File: src/rtl/spi_packet_tx.sv
// Write-only SPI (mode 0) packet serialiser for an LCD controller: one {dc, byte}
// packet per handshake, MSB first, with back-to-back streaming under one chip select.
//
//   state | meaning
//   IDLE  | cs_n high, sck low, dc/sda hold last values, ready high
//   SHIFT | serialising the byte, CLK_DIV cycles per SCK half-period
//   HOLD  | CLK_DIV cycles of cs_n low after the last bit; ready on its final cycle
module spi_packet_tx #(
   parameter int WORD_WIDTH   = 8,
   parameter int PACKET_WIDTH = 9,
   parameter int CLK_DIV      = 2
) (
   input  logic                    clk,
   input  logic                    rst,
   input  logic                    valid,
   output logic                    ready,
   input  logic [PACKET_WIDTH-1:0] data,
   output logic                    lcd_sck,
   output logic                    lcd_sda,
   output logic                    lcd_dc,
   output logic                    lcd_cs_n,
   output logic                    busy
);

   localparam int DIVW = $clog2(CLK_DIV) + 1;
   localparam int BITW = $clog2(WORD_WIDTH);
   localparam logic [DIVW-1:0] DIV_LOAD = DIVW'(CLK_DIV - 1);
   localparam logic [BITW-1:0] BIT_LAST = BITW'(WORD_WIDTH - 1);

   typedef enum logic [1:0] {
      IDLE  = 2'd0,
      SHIFT = 2'd1,
      HOLD  = 2'd2
   } state_t;

   state_t                  state_q;
   logic [DIVW-1:0]         div_q;
   logic [BITW-1:0]         bit_q;
   logic [WORD_WIDTH-1:0]   shreg_q;
   logic                    sck_q;
   logic                    sda_q;
   logic                    dc_q;
   logic                    cs_n_q;
   logic                    accept;

   // The divider is a down-counter; terminal count zero ends a half-period or the hold.
   assign ready  = rst && ((state_q == IDLE) || ((state_q == HOLD) && (div_q == '0)));
   assign accept = valid && ready;

   assign busy     = (state_q != IDLE);
   assign lcd_sck  = sck_q;
   assign lcd_sda  = sda_q;
   assign lcd_dc   = dc_q;
   assign lcd_cs_n = cs_n_q;

   always_ff @(posedge clk) begin
      if (!rst) begin
         state_q <= IDLE;
         div_q   <= '0;
         bit_q   <= '0;
         shreg_q <= '0;
         sck_q   <= 1'b0;
         sda_q   <= 1'b0;
         dc_q    <= 1'b0;
         cs_n_q  <= 1'b1;
      end else if (accept) begin
         state_q <= SHIFT;
         div_q   <= DIV_LOAD;
         bit_q   <= '0;
         shreg_q <= {data[WORD_WIDTH-2:0], 1'b0};
         sda_q   <= data[WORD_WIDTH-1];
         dc_q    <= data[PACKET_WIDTH-1];
         sck_q   <= 1'b0;
         cs_n_q  <= 1'b0;
      end else begin
         case (state_q)
            SHIFT: begin
               if (div_q != '0) begin
                  div_q <= div_q - DIVW'(1);
               end else begin
                  div_q <= DIV_LOAD;
                  sck_q <= ~sck_q;
                  // Falling SCK: advance to the next bit, or finish after the last one.
                  if (sck_q) begin
                     if (bit_q == BIT_LAST) begin
                        state_q <= HOLD;
                        bit_q   <= '0;
                     end else begin
                        bit_q   <= bit_q + BITW'(1);
                        sda_q   <= shreg_q[WORD_WIDTH-1];
                        shreg_q <= shreg_q << 1;
                     end
                  end
               end
            end
            HOLD: begin
               if (div_q != '0) begin
                  div_q <= div_q - DIVW'(1);
               end else begin
                  state_q <= IDLE;
                  cs_n_q  <= 1'b1;
               end
            end
            default: begin
            end
         endcase
      end
   end

endmodule

File: config.mk
export PLATFORM = asap7
export DESIGN_NAME = spi_packet_tx
export DESIGN_NICKNAME = d
export VERILOG_FILES = /design/src/rtl/spi_packet_tx.sv
export SDC_FILE = /design/constraint.sdc
export NUM_CORES = 1
export LEC_CHECK = 0
export BUFFER_PORTS_ARGS = -buffer_cell BUFx2_ASAP7_75t_R
export CORE_MARGIN = 1.5
export CORE_UTILIZATION = 50
export CORNER = WC
export DETAILED_ROUTE_END_ITERATION = 12
export PLACE_DENSITY_LB_ADDON = 0.3
export SETUP_SLACK_MARGIN = 5.0
export SLEW_MARGIN = 20
export SYNTH_ARGS = -nofsm -noshare
export SYNTH_HDL_FRONTEND = slang
export SYNTH_SLANG_ARGS = --single-unit
File: constraint.sdc
# times in ps, capacitances in fF
create_clock -name clk -period 410 [get_ports clk]
set_input_delay 41 -clock clk [delete_from_list [all_inputs] [get_ports clk]]
set_output_delay 41 -clock clk [all_outputs]
set_load 10 [all_outputs]
**Word-level counts from Yosys, hierarchy flattened**

Index checks and enable logic that the tools add are counted.

- Divide/modulo/power cells: 0
- Reduce and logical (&&, ||, !) cells: 22
- Muxes and demuxes: 24
- $add $sub $neg: 2
- Magnitude comparators: 0
- Shifts and indexed selects: 0
- Bitwise logic cells: 3
- Equal/unequal tests: 15
- Multipliers: 0

Operators with widths:

| operator | count |
|---|---|
| $mux 8 | 5 |
| $mux 2 | 6 |
| $ne 2x2->1 const B | 6 |
| $ne 3x3->1 const B | 4 |
| $reduce_bool 2->1 | 6 |
| $mux 1 | 10 |
| $reduce_and 5->1 | 2 |
| $pmux 2 s2 | 2 |
| $reduce_and 2->1 | 4 |
| $logic_not 2->1 | 2 |
| $reduce_and 4->1 | 1 |
| $add 3x1->3 const B | 1 |
| $eq 3x3->1 const B | 1 |
| $logic_and 1x1->1 | 3 |
| $mux 3 | 1 |
| $ne 3x2->1 const B | 1 |
| $not 1->1 | 3 |
| $reduce_and 3->1 | 1 |
| $reduce_bool 3->1 | 1 |
| $eq 2x1->1 const B | 1 |
| $eq 2x2->1 const B | 1 |
| $ne 2x1->1 const B | 1 |
| $reduce_or 2->1 | 1 |
| $sub 2x1->2 const B | 1 |
| $logic_or 1x1->1 | 1 |

- ROM bits: 0
- Latch bits: 0
- Bits of input ports: 12
- Bits in writable memories: 0
- Word-level logic and storage cells: 76
- Output and inout bits: 6
- Memories kept: 0
- Register bits: 18

**Depth between registers and ports, before layout**

Gate-level depths: netlist (run 1).

- Word-level depth: 7
- Depth in mapped cells: 6

**Least setup slack after synthesis (run 1)**

OpenSTA, ideal clock, no wires.

- Kind: register -> register
- Start: register state_q[1]
- End: register state_q[0]
- Data required time: 382.4 ps
- Cell stages (with the launch flop): 6
- Path slack: 32.3 ps
- Arrival: 350.1 ps
- Path through: DFFHQNx1 BUFx12f AO21x2 AND3x1 AO32x1 BUFx2

- Cells in the longest elaborated chain, start to end: 7
- Elaborated cells on any way between the ends: 15
- Classes of those cells: eq/ne (6); mux (2); reduce/logical (7)

RTL lines:

| item | line | RTL |
|---|---|---|
| start, declared | 36 | `state_t state_q;` |
| start signal, assigned | 58 | `state_q <= IDLE;` |
| start signal, assigned | 67 | `state_q <= SHIFT;` |
| start signal, assigned | 86 | `state_q <= HOLD;` |
| $eq 2x2->1 | 47 | `assign ready = rst && ((state_q == IDLE) \|\| ((state_q == HOLD) && (div_q == '0)));` |
| $logic_and 1x1->1 | 47 |  |
| $logic_or 1x1->1 * | 47 |  |
| $logic_and 1x1->1 * | 47 |  |
| via ready | 16 | `output logic ready,` |
| $logic_and 1x1->1 * | 48 | `assign accept = valid && ready;` |
| $ne 3x3->1 (no source line) / $reduce_bool 3->1 (equally long branches) | - |  |
| $reduce_and 5->1 (no source line) | - |  |

The timed path passes the listed nets; every way through them passes the cells marked *.
A chain may end at the register's enable or synchronous reset.

**Final worst setup path (run 1)**

- Start: register div_q[1]
- End: output port ready

- Cells in the longest elaborated chain, start to end: 4

RTL lines:

| item | line | RTL |
|---|---|---|
| start, declared | 37 | `logic [DIVW-1:0] div_q;` |
| start signal, assigned | 79 | `div_q <= div_q - DIVW'(1);` |
| start signal, assigned | 98 | `div_q <= div_q - DIVW'(1);` |
| $logic_not 2->1 | 47 |  |
| $logic_and 1x1->1 | 47 |  |
| $logic_or 1x1->1 | 47 |  |
| $logic_and 1x1->1 | 47 |  |
| end, declared | 16 |  |

Every way passes these cells.

==> reports/results.ini, run 1 <==
[final_layout]
area_growth_pct = 13.7
final_common_cell = BUFx2
final_util_pct = 59.3
fin_cells = 159
drive_above_1_share_pct = 43.8
final_area_um2 = 15.9
final_cell_mix = BUFx2 (26), DFFHQNx1 (18), INVx1 (12)
diodes = 0
nNetsFinal = 135

[synth]
synth_ff_type = DFFHQNx1
syn_area_per_cell_um2 = 0.136
synth_comb_area_leader = simple AND/OR/NAND/NOR gates
yosys.cell_types.count = 33
yosys-top-cells-area = DFFHQNx1 (37%), AO221x2 (8.0%), AND3x1 (6.9%)
synth_fa_ha_area_share_pct = 0
syn_inst = 103
synth_area_um2 = 14.0
synth-seq-cells = 18
yosys.area_share.simple_pct = 26.6
syn_nets = 115
synth_compound_area_share_pct = 19.3
ys.warnings.count = 1
synth_area_leader_cell = DFFHQNx1
synthArstFlopShare_pct = 0
yosysSeqAreaShare_pct = 37.5
synth-xor-area-share_pct = 3.43
yosysTopAreaCellShare_pct = 37.5

[power]
p_seq_share_pct = 53.2
switching_share_pct = 31.6
leakagePower_uw = 0.181
power_uw = 88.9
pwr-share-clk_pct = 20.2
power.switching_uw = 28.1
combPwrFrac_pct = 26.6
p_per_area_mw_per_mm2 = 5580
intPower_uw = 60.6
ir_worst_vdd_uv = 2460

[placed_design]
port_buffers = 17
placed_cell_area_um2 = 15.5
place_inst = 153
dpl.hpwl_um = 190
gp_congestion = 0.502

[timing]
maxSlewViolCount = 0
setup_viol = 0
finalHoldViolations = 0
period_minus_slack_ps = 385
max_freq_mhz = 2600
slew_headroom_pct = 67.0
finClkSkew_ps = 6.62
fin_tns_setup_ps = 0
worst_pin_slew_ps = 106
finalCritPeriodShare_pct = 93.9
rsz0062_at_grt = false

[floorplan]
fp.dieW_um = 8.29
std_cell_rows = 19
fp.coreArea_um2 = 26.9
start_util_pct = 52.1
die_area_um2 = 68.8
ios = 18
die_h_um = 8.29

[worst_setup_path]
end_kind = output port
start_kind = flip-flop
critPathLaunch = div_q[1]$_SDFFE_PP0P_
criticalPathCategory = reg2out
worstPathArrival_ps = 344
critPathRequiredTime_ps = 369
timing.rr.start = state_q[1]$_SDFFE_PP0P_
crit_fanout = 5

[detailed_routing]
ant_nets = 0
drt-initial-drc-count = 27
drc = 0
wirelength_um = 245
num_vias = 982
wire_per_inst_um = 1.54
firstDrtPassIters = 4
viasPerCell = 6.18

[grt]
grt_pass1_vias = 967
grt_first_pass_wirelength_um = 404
grt_start_max_net_pins = 21
track_usage_pct = 4.47
overflow = 0

[status]
run_status = complete, no violations

[clock_tree]
cts_num_sinks = 18
clockRootBuffer = BUFx2
clk_latency_ps = 66
cts_tree = done
htree_levels = 1
cts.repair.resized = 0
clock_path_buffers = 2
path_clk_slew_ps = 48
cts_buffers = 3

[hold_path]
hp-class = in2reg
hold_start = valid

[run]
maxCapViolations = 0

==> area by class of cell <==
cell class | count | area [µm²]
multi-input cells | 62 | 6.91
flip-flops and latches | 18 | 5.25
inverters | 15 | 0.773
repair buffers | 23 | 1.68
well taps | 38 | 1.11
fillers | 163 | 10.9
clock buffers | 3 | 0.219
==> worst paths after layout <==
| check | endpoint | slack, ps | cells past startpoint |
|---|---|---|---|
| setup / recovery | ready | 25 | 3 |
| hold / removal | state_q[0]$_SDFFE_PN0P_ | 3 | 2 |
| setup reg to reg | shreg_q[3]$_SDFFE_PN0P_ | 40 | 5 |
| hold reg to reg | div_q[1]$_SDFFE_PP0P_ | 97 | 1 |
==> registers in the layout, indices dropped and copies added, names as in the netlist <==
signal,flops
lcd_sck,1
state_q,2
bit_q,3
lcd_sda,1
lcd_cs_n,1
shreg_q,7
lcd_dc,1
div_q,2
==> layer usage <==
| layer | part of all wire, % | track usage [%] | routed length (µm) |
|---|---|---|---|
| M2 | 37 | 9.07 | 91 |
| M3 | 51 | 9.15 | 124 |
| M4 | 6.9 | 1.56 | 17 |
| M5 | 4.5 | 2.01 | 11 |
| M6 | 0 | 0 | 0 |
| M7 | 0 | 0 | 0 |
==> metrics by stage <==
| stage | setup WS (ps) | hold slack, ps |
|---|---|---|
| after floorplan | 32.3 | 53.7 |
| final | 25.0 | 2.51 |
| after global routing | 14.8 | 2.15 |
| after detailed placement | 55.0 | 80.7 |
| after global placement | 58.0 | 79.8 |
| after CTS | 14.6 | 0.647 |
==> cell families (layout without fill, tap and decap cells) <==
group,Yosys count,in the layout
flops,18,18
xor+xnor,3,3
buf+inv,23,41
simple gates,38,38
compound gates,21,21
==> critical path, stage by stage, from the launching register on <==
cell	delay, ps
DFFHQNx1	113
AO21x2	58
AND3x1	44
BUFx2	62
==> power groups by stage <==
| stage | Clock [µW] | Sequential [µW] | Combinational, µW |
|---|---|---|---|
| 4_1_cts | 18.0 | 47.3 | 23.7 |
| 3_5_place_dp | 0 | 49.0 | 23.6 |
| 5_1_grt | 18.9 | 47.5 | 24.6 |
| 3_3_place_gp | 0 | 49.0 | 23.4 |
| 2_1_floorplan | 0 | 48.3 | 21.4 |
| 6_report | 18.0 | 47.3 | 23.6 |
==> cell usage after synthesis (all sizes together) (2+ instances only) <==
library cell,instances
AND2,3
AND3,11
AND4,8
AO21,5
AO221,7
AOI211,2
BUF,8
DFFHQN,18
INV,15
NAND2,7
NOR2,3
OA21,3
OA211,2
OR5,2
XNOR2,2
==> what timing repair did <==
item / CTS / global route
setup endpoints to repair: 0 / 1
setup buffers: 0 / 2
hold endpoints to repair: 0 / 1
hold buffers: 0 / 1
Note: power is estimated with default switching activity, not from simulation.
==> run 2: changes to the inputs <==
Settings changed: CTS_BUF_LIST set to BUFx8_ASAP7_75t_R.
==> reports/results.ini, run 2 (same netlist as run 1, synthesis figures left out) <==
[status]
run_status = complete, no violations

[timing]
period_minus_slack_ps = 384  ; -0.857 ps
finalHoldViolations = 0  ; unchanged
setup_viol = 0  ; unchanged
fin_tns_setup_ps = 0  ; unchanged
rsz0062_at_grt = false
worst_pin_slew_ps = 106  ; +0.0784 ps
max_freq_mhz = 2600  ; +0.22%
slew_headroom_pct = 67.0  ; about the same
maxSlewViolCount = 0  ; unchanged
finClkSkew_ps = 2.39  ; -4.23 ps
fin_ws_ps = 25.9  ; +0.857 ps
finalCritPeriodShare_pct = 93.7  ; -0.21 points

[detailed_routing]
drt-initial-drc-count = 13  ; -52%
m4RoutedLength_um = 18  ; +5.9%
drc = 0  ; unchanged
num_vias = 990  ; +0.81%
wire_per_inst_um = 1.57  ; +1.9%
viasPerCell = 6.35  ; +2.8%
ant_nets = 0  ; unchanged
wl_m3_um = 122  ; -1.6%
wl_m2_um = 92  ; +1.1%
route.top_layer_used = M5
firstDrtPassIters = 3  ; -1
wirelength_um = 245  ; unchanged

[clock_tree]
path_clk_slew_ps = 21  ; -27 ps
cts_hold_buf = 0  ; unchanged
clock_path_buffers = 2  ; unchanged
cts.repair.resized = 0  ; unchanged
clockRootBuffer = BUFx8
clk_latency_ps = 62  ; -4 ps
cts_setup_buffers = 0  ; unchanged
htree_levels = 1  ; unchanged
cts_buffers = 3  ; unchanged
cts_tree = done
cts_num_sinks = 18  ; unchanged

[final_layout]
final_cell_mix = BUFx2 (20), DFFHQNx1 (18), INVx1 (12)
drive_above_1_share_pct = 42.4  ; -1.4 points
area_growth_pct = 14.4
final_util_pct = 59.6  ; +0.33 points
final_common_cell = BUFx2
reg_top3 = shreg_q x7, bit_q x3
largest_reg_flops = 7  ; unchanged
nNetsFinal = 132  ; -2.2%
diodes = 0  ; unchanged
largest_register = shreg_q

[power]
intPower_uw = 74.5  ; +23%
combPwrFrac_pct = 22.8  ; -3.8 points
pwr-share-clk_pct = 30.9  ; +11 points
p_seq_share_pct = 46.3  ; -6.9 points
ir_worst_vdd_uv = 2480  ; +0.93%
power_uw = 103  ; +16%
leakagePower_uw = 0.184  ; +1.7%
p_per_area_mw_per_mm2 = 6450  ; +16%
switching_share_pct = 27.7  ; -4.0 points
power.switching_uw = 28.6  ; +1.6%

[grt]
grt_first_pass_wirelength_um = 406  ; +0.50%
grt_pass1_vias = 972  ; +0.52%
grt_start_max_net_pins = 21  ; unchanged
track_usage_pct = 4.49  ; +0.010 points
overflow = 0  ; unchanged

[floorplan]
die_area_um2 = 68.8  ; unchanged
start_util_pct = 52.1  ; unchanged
fp.coreArea_um2 = 26.9  ; unchanged
die_h_um = 8.29  ; unchanged
std_cell_rows = 19  ; unchanged
fp.dieW_um = 8.29  ; unchanged
ios = 18  ; unchanged

[worst_setup_path]
worstPathArrival_ps = 343  ; about the same
crit_fanout = 6  ; +1
start_kind = flip-flop
r2r_cells = 4  ; -1
critPathRequiredTime_ps = 369  ; about the same
criticalPathCategory = reg2out
end_kind = output port

[placed_design]
port_buffers = 17  ; unchanged
dpl.hpwl_um = 190  ; unchanged
gp_congestion = 0.502  ; unchanged
place_ws_ps = 55.0  ; unchanged

[run]
maxCapViolations = 0  ; unchanged

[hold_path]
hp-class = in2reg
hold_path_depth = 2  ; unchanged

==> run 2: critical path, cell delays in order (launching register included) <==
cell and delay, ps:
DFFHQNx1 118, AO21x2 55, AND3x1 44, BUFx2 62
==> run 2: power by group through the flow <==
| stage | logic (µW) | registers [µW] | clock network [µW] |
|---|---|---|---|
| after CTS | 23.7 | 47.8 | 32.1 |
| after global placement | 23.4 | 49.0 | 0 |
| final | 23.5 | 47.8 | 31.9 |
| after floorplan | 21.4 | 48.3 | 0 |
| after detailed placement | 23.6 | 49.0 | 0 |
| after global routing | 24.5 | 48.0 | 33.2 |
==> run 2: layout make-up <==
type / instances / area, µm²
Clock buffer: 3 / 0.525
Fill cell: 164 / 10.8
Inverter: 15 / 0.773
Multi-Input combinational cell: 62 / 6.91
Sequential cell: 18 / 5.25
Tap cell: 38 / 1.11
Timing Repair Buffer: 20 / 1.46
==> run 2: path summary, 6_finish.rpt <==
| kind | end | slack, ps | from |
|---|---|---|---|
| worst max-delay path | ready | 26 | state_q[1]$_SDFFE_PP0P_ |
| worst min-delay path | lcd_dc$_SDFFE_PN0P_ | 13 | data[8] |
| worst max register to register | shreg_q[6]$_SDFFE_PN0P_ | 57 | div_q[1]$_SDFFE_PP0P_ |
| worst min register to register | div_q[1]$_SDFFE_PP0P_ | 98 | div_q[1]$_SDFFE_PP0P_ |
==> run 2: per-layer routing <==
layer	track usage [%]	vias up
M1	-	397
M2	8.96	524
M3	9.29	56
M4	1.74	13
M5	1.83	0
M6	0	0
M7	0	-
==> run 2: stage by stage <==
stage / hold WS, ps / cells / area (µm²)
2_1_floorplan: 53.7 / 103 / 14.0
3_3_place_gp: 79.8 / 153 / 15.5
3_5_place_dp: 80.7 / 153 / 15.5
4_1_cts: 12.5 / 156 / 16.0
5_1_grt: 12.5 / 156 / 16.0
6_report: 12.6 / 156 / 16.0
==> run 3: changes to the inputs <==
Settings changed: BUFFER_PORTS_ARGS -buffer_cell BUFx2_ASAP7_75t_R to -buffer_cell BUFx4_ASAP7_75t_R.
==> reports/results.ini, run 3 (same netlist as run 1, synthesis figures left out) <==
[detailed_routing]
wirelength_um = 240  ; -2.0%
drt-initial-drc-count = 43  ; +30
ant_nets = 0  ; unchanged
drc = 0  ; unchanged
viasPerCell = 6.10  ; -3.8%
wire_per_inst_um = 1.55  ; -1.4%
num_vias = 946  ; -4.4%
firstDrtPassIters = 4  ; +1

[timing]
rsz0062_at_grt = false
finalCritPeriodShare_pct = 90.7  ; -3.0 points
finClkSkew_ps = 1.94  ; -0.455 ps
worst_pin_slew_ps = 124  ; +18.2 ps
period_minus_slack_ps = 372  ; -12.3 ps
fin_tns_setup_ps = 0  ; unchanged
fin_ws_ps = 38.2  ; +12.3 ps
holdWs_ps = 25.0  ; +12.4 ps
slew_headroom_pct = 61.3  ; -5.7 points
max_freq_mhz = 2690  ; +3.3%
maxSlewViolCount = 0  ; unchanged
finalHoldViolations = 0  ; unchanged
setup_viol = 0  ; unchanged

[clock_tree]
cts_tree = done
cts.repair.resized = 0  ; unchanged
clk_latency_ps = 62  ; about the same
cts_num_sinks = 18  ; unchanged
clock_path_buffers = 2  ; unchanged
clockRootBuffer = BUFx8
cts_hold_buf = 0  ; unchanged
path_clk_slew_ps = 20  ; about the same
htree_levels = 1  ; unchanged
cts_buffers = 3  ; unchanged
cts_setup_buffers = 0  ; unchanged

[final_layout]
diodes = 0  ; unchanged
nNetsFinal = 131  ; -0.76%
fill_cells = 140  ; -15%
drive_above_1_share_pct = 41.9  ; -0.49 points
final_cell_mix = DFFHQNx1 (18), BUFx4 (17), INVx1 (12)
largest_reg_flops = 7  ; unchanged
final_common_cell = DFFHQNx1
fin_cells = 155  ; -0.64%
regArea_um2 = 5.25  ; unchanged
multi_input_area_um2 = 6.91  ; unchanged
largest_register = shreg_q
reg_top3 = shreg_q x7, bit_q x3
area_growth_pct = 17.4

[grt]
grt_start_max_net_pins = 22  ; +4.8%
grt_pass1_vias = 932  ; -4.1%
track_usage_pct = 4.55  ; +0.063 points
overflow = 0  ; unchanged
grt_first_pass_wirelength_um = 404  ; -0.49%

[worst_setup_path]
worstPathArrival_ps = 331  ; -12 ps
crit_fanout = 5  ; -1
critPathRequiredTime_ps = 369  ; about the same
end_kind = output port
start_kind = flip-flop
criticalPathCategory = reg2out
r2r_cells = 4  ; unchanged

[placed_design]
place_inst = 152  ; -0.65%
port_buffers = 17  ; unchanged
gp_congestion = 0.505  ; +0.60%
dpl.hpwl_um = 182  ; -4.3%
place_ws_ps = 55.9  ; +0.854 ps

[hold_path]
hold_path_depth = 2  ; unchanged
hp-class = in2reg

[power]
leakagePower_uw = 0.198  ; +7.5%
p_per_area_mw_per_mm2 = 6360  ; -1.3%
ir_worst_vdd_uv = 3570  ; +44%

[status]
run_status = complete, no violations

[floorplan]
fp.coreArea_um2 = 26.9  ; unchanged
ios = 18  ; unchanged
start_util_pct = 52.1  ; unchanged
die_h_um = 8.29  ; unchanged
fp.dieW_um = 8.29  ; unchanged
std_cell_rows = 19  ; unchanged
die_area_um2 = 68.8  ; unchanged

[run]
maxCapViolations = 0  ; unchanged

run 3: metal layers:
layer	global-route usage [%]	wire, µm	share of wire, %	up-vias
M1	-	-	-	395
M2	8.97	97	40	493
M3	9.38	118	49	44
M4	1.74	13	5.4	14
M5	2.08	11	4.6	0
M6	0	0	0	0
M7	0	0	0	-
run 3: layout make-up:
type	count	share of cell area (%)
multi-input cells	62	42.0
flip-flops and latches	18	31.9
repair buffers	19	11.4
well taps	38	6.74
inverters	15	4.70
clock buffers	3	3.19
run 3: path summary, 6_finish.rpt:
check,startpoint,end,slack [ps]
max,state_q[1]$_SDFFE_PP0P_,ready,38
max reg2reg,div_q[1]$_SDFFE_PP0P_,shreg_q[4]$_SDFFE_PN0P_,58
min,data[8],lcd_dc$_SDFFE_PN0P_,25
min reg2reg,div_q[1]$_SDFFE_PP0P_,div_q[1]$_SDFFE_PP0P_,96
run 3: power by group:
group / switching, µW / internal (µW)
clock: 12.2 / 19.5
combinational: 13.6 / 11.3
sequential: 2.41 / 45.4
total: 28.3 / 76.2
run 3: per-stage QoR:
step	area (µm²)	util, %	total power, µW
final	16.4	61.2	105
after global routing	16.4	61.2	108
after CTS	16.4	61.2	105
after detailed placement	15.9	59.3	74.2
after global placement	15.9	59.3	73.9
after floorplan	14.0	-	69.7
run 3: critical path, cell delays in order, from the launching register on:
cell      delay [ps]
DFFHQNx1         112
AO21x2            54
AND3x1            45
BUFx4             56
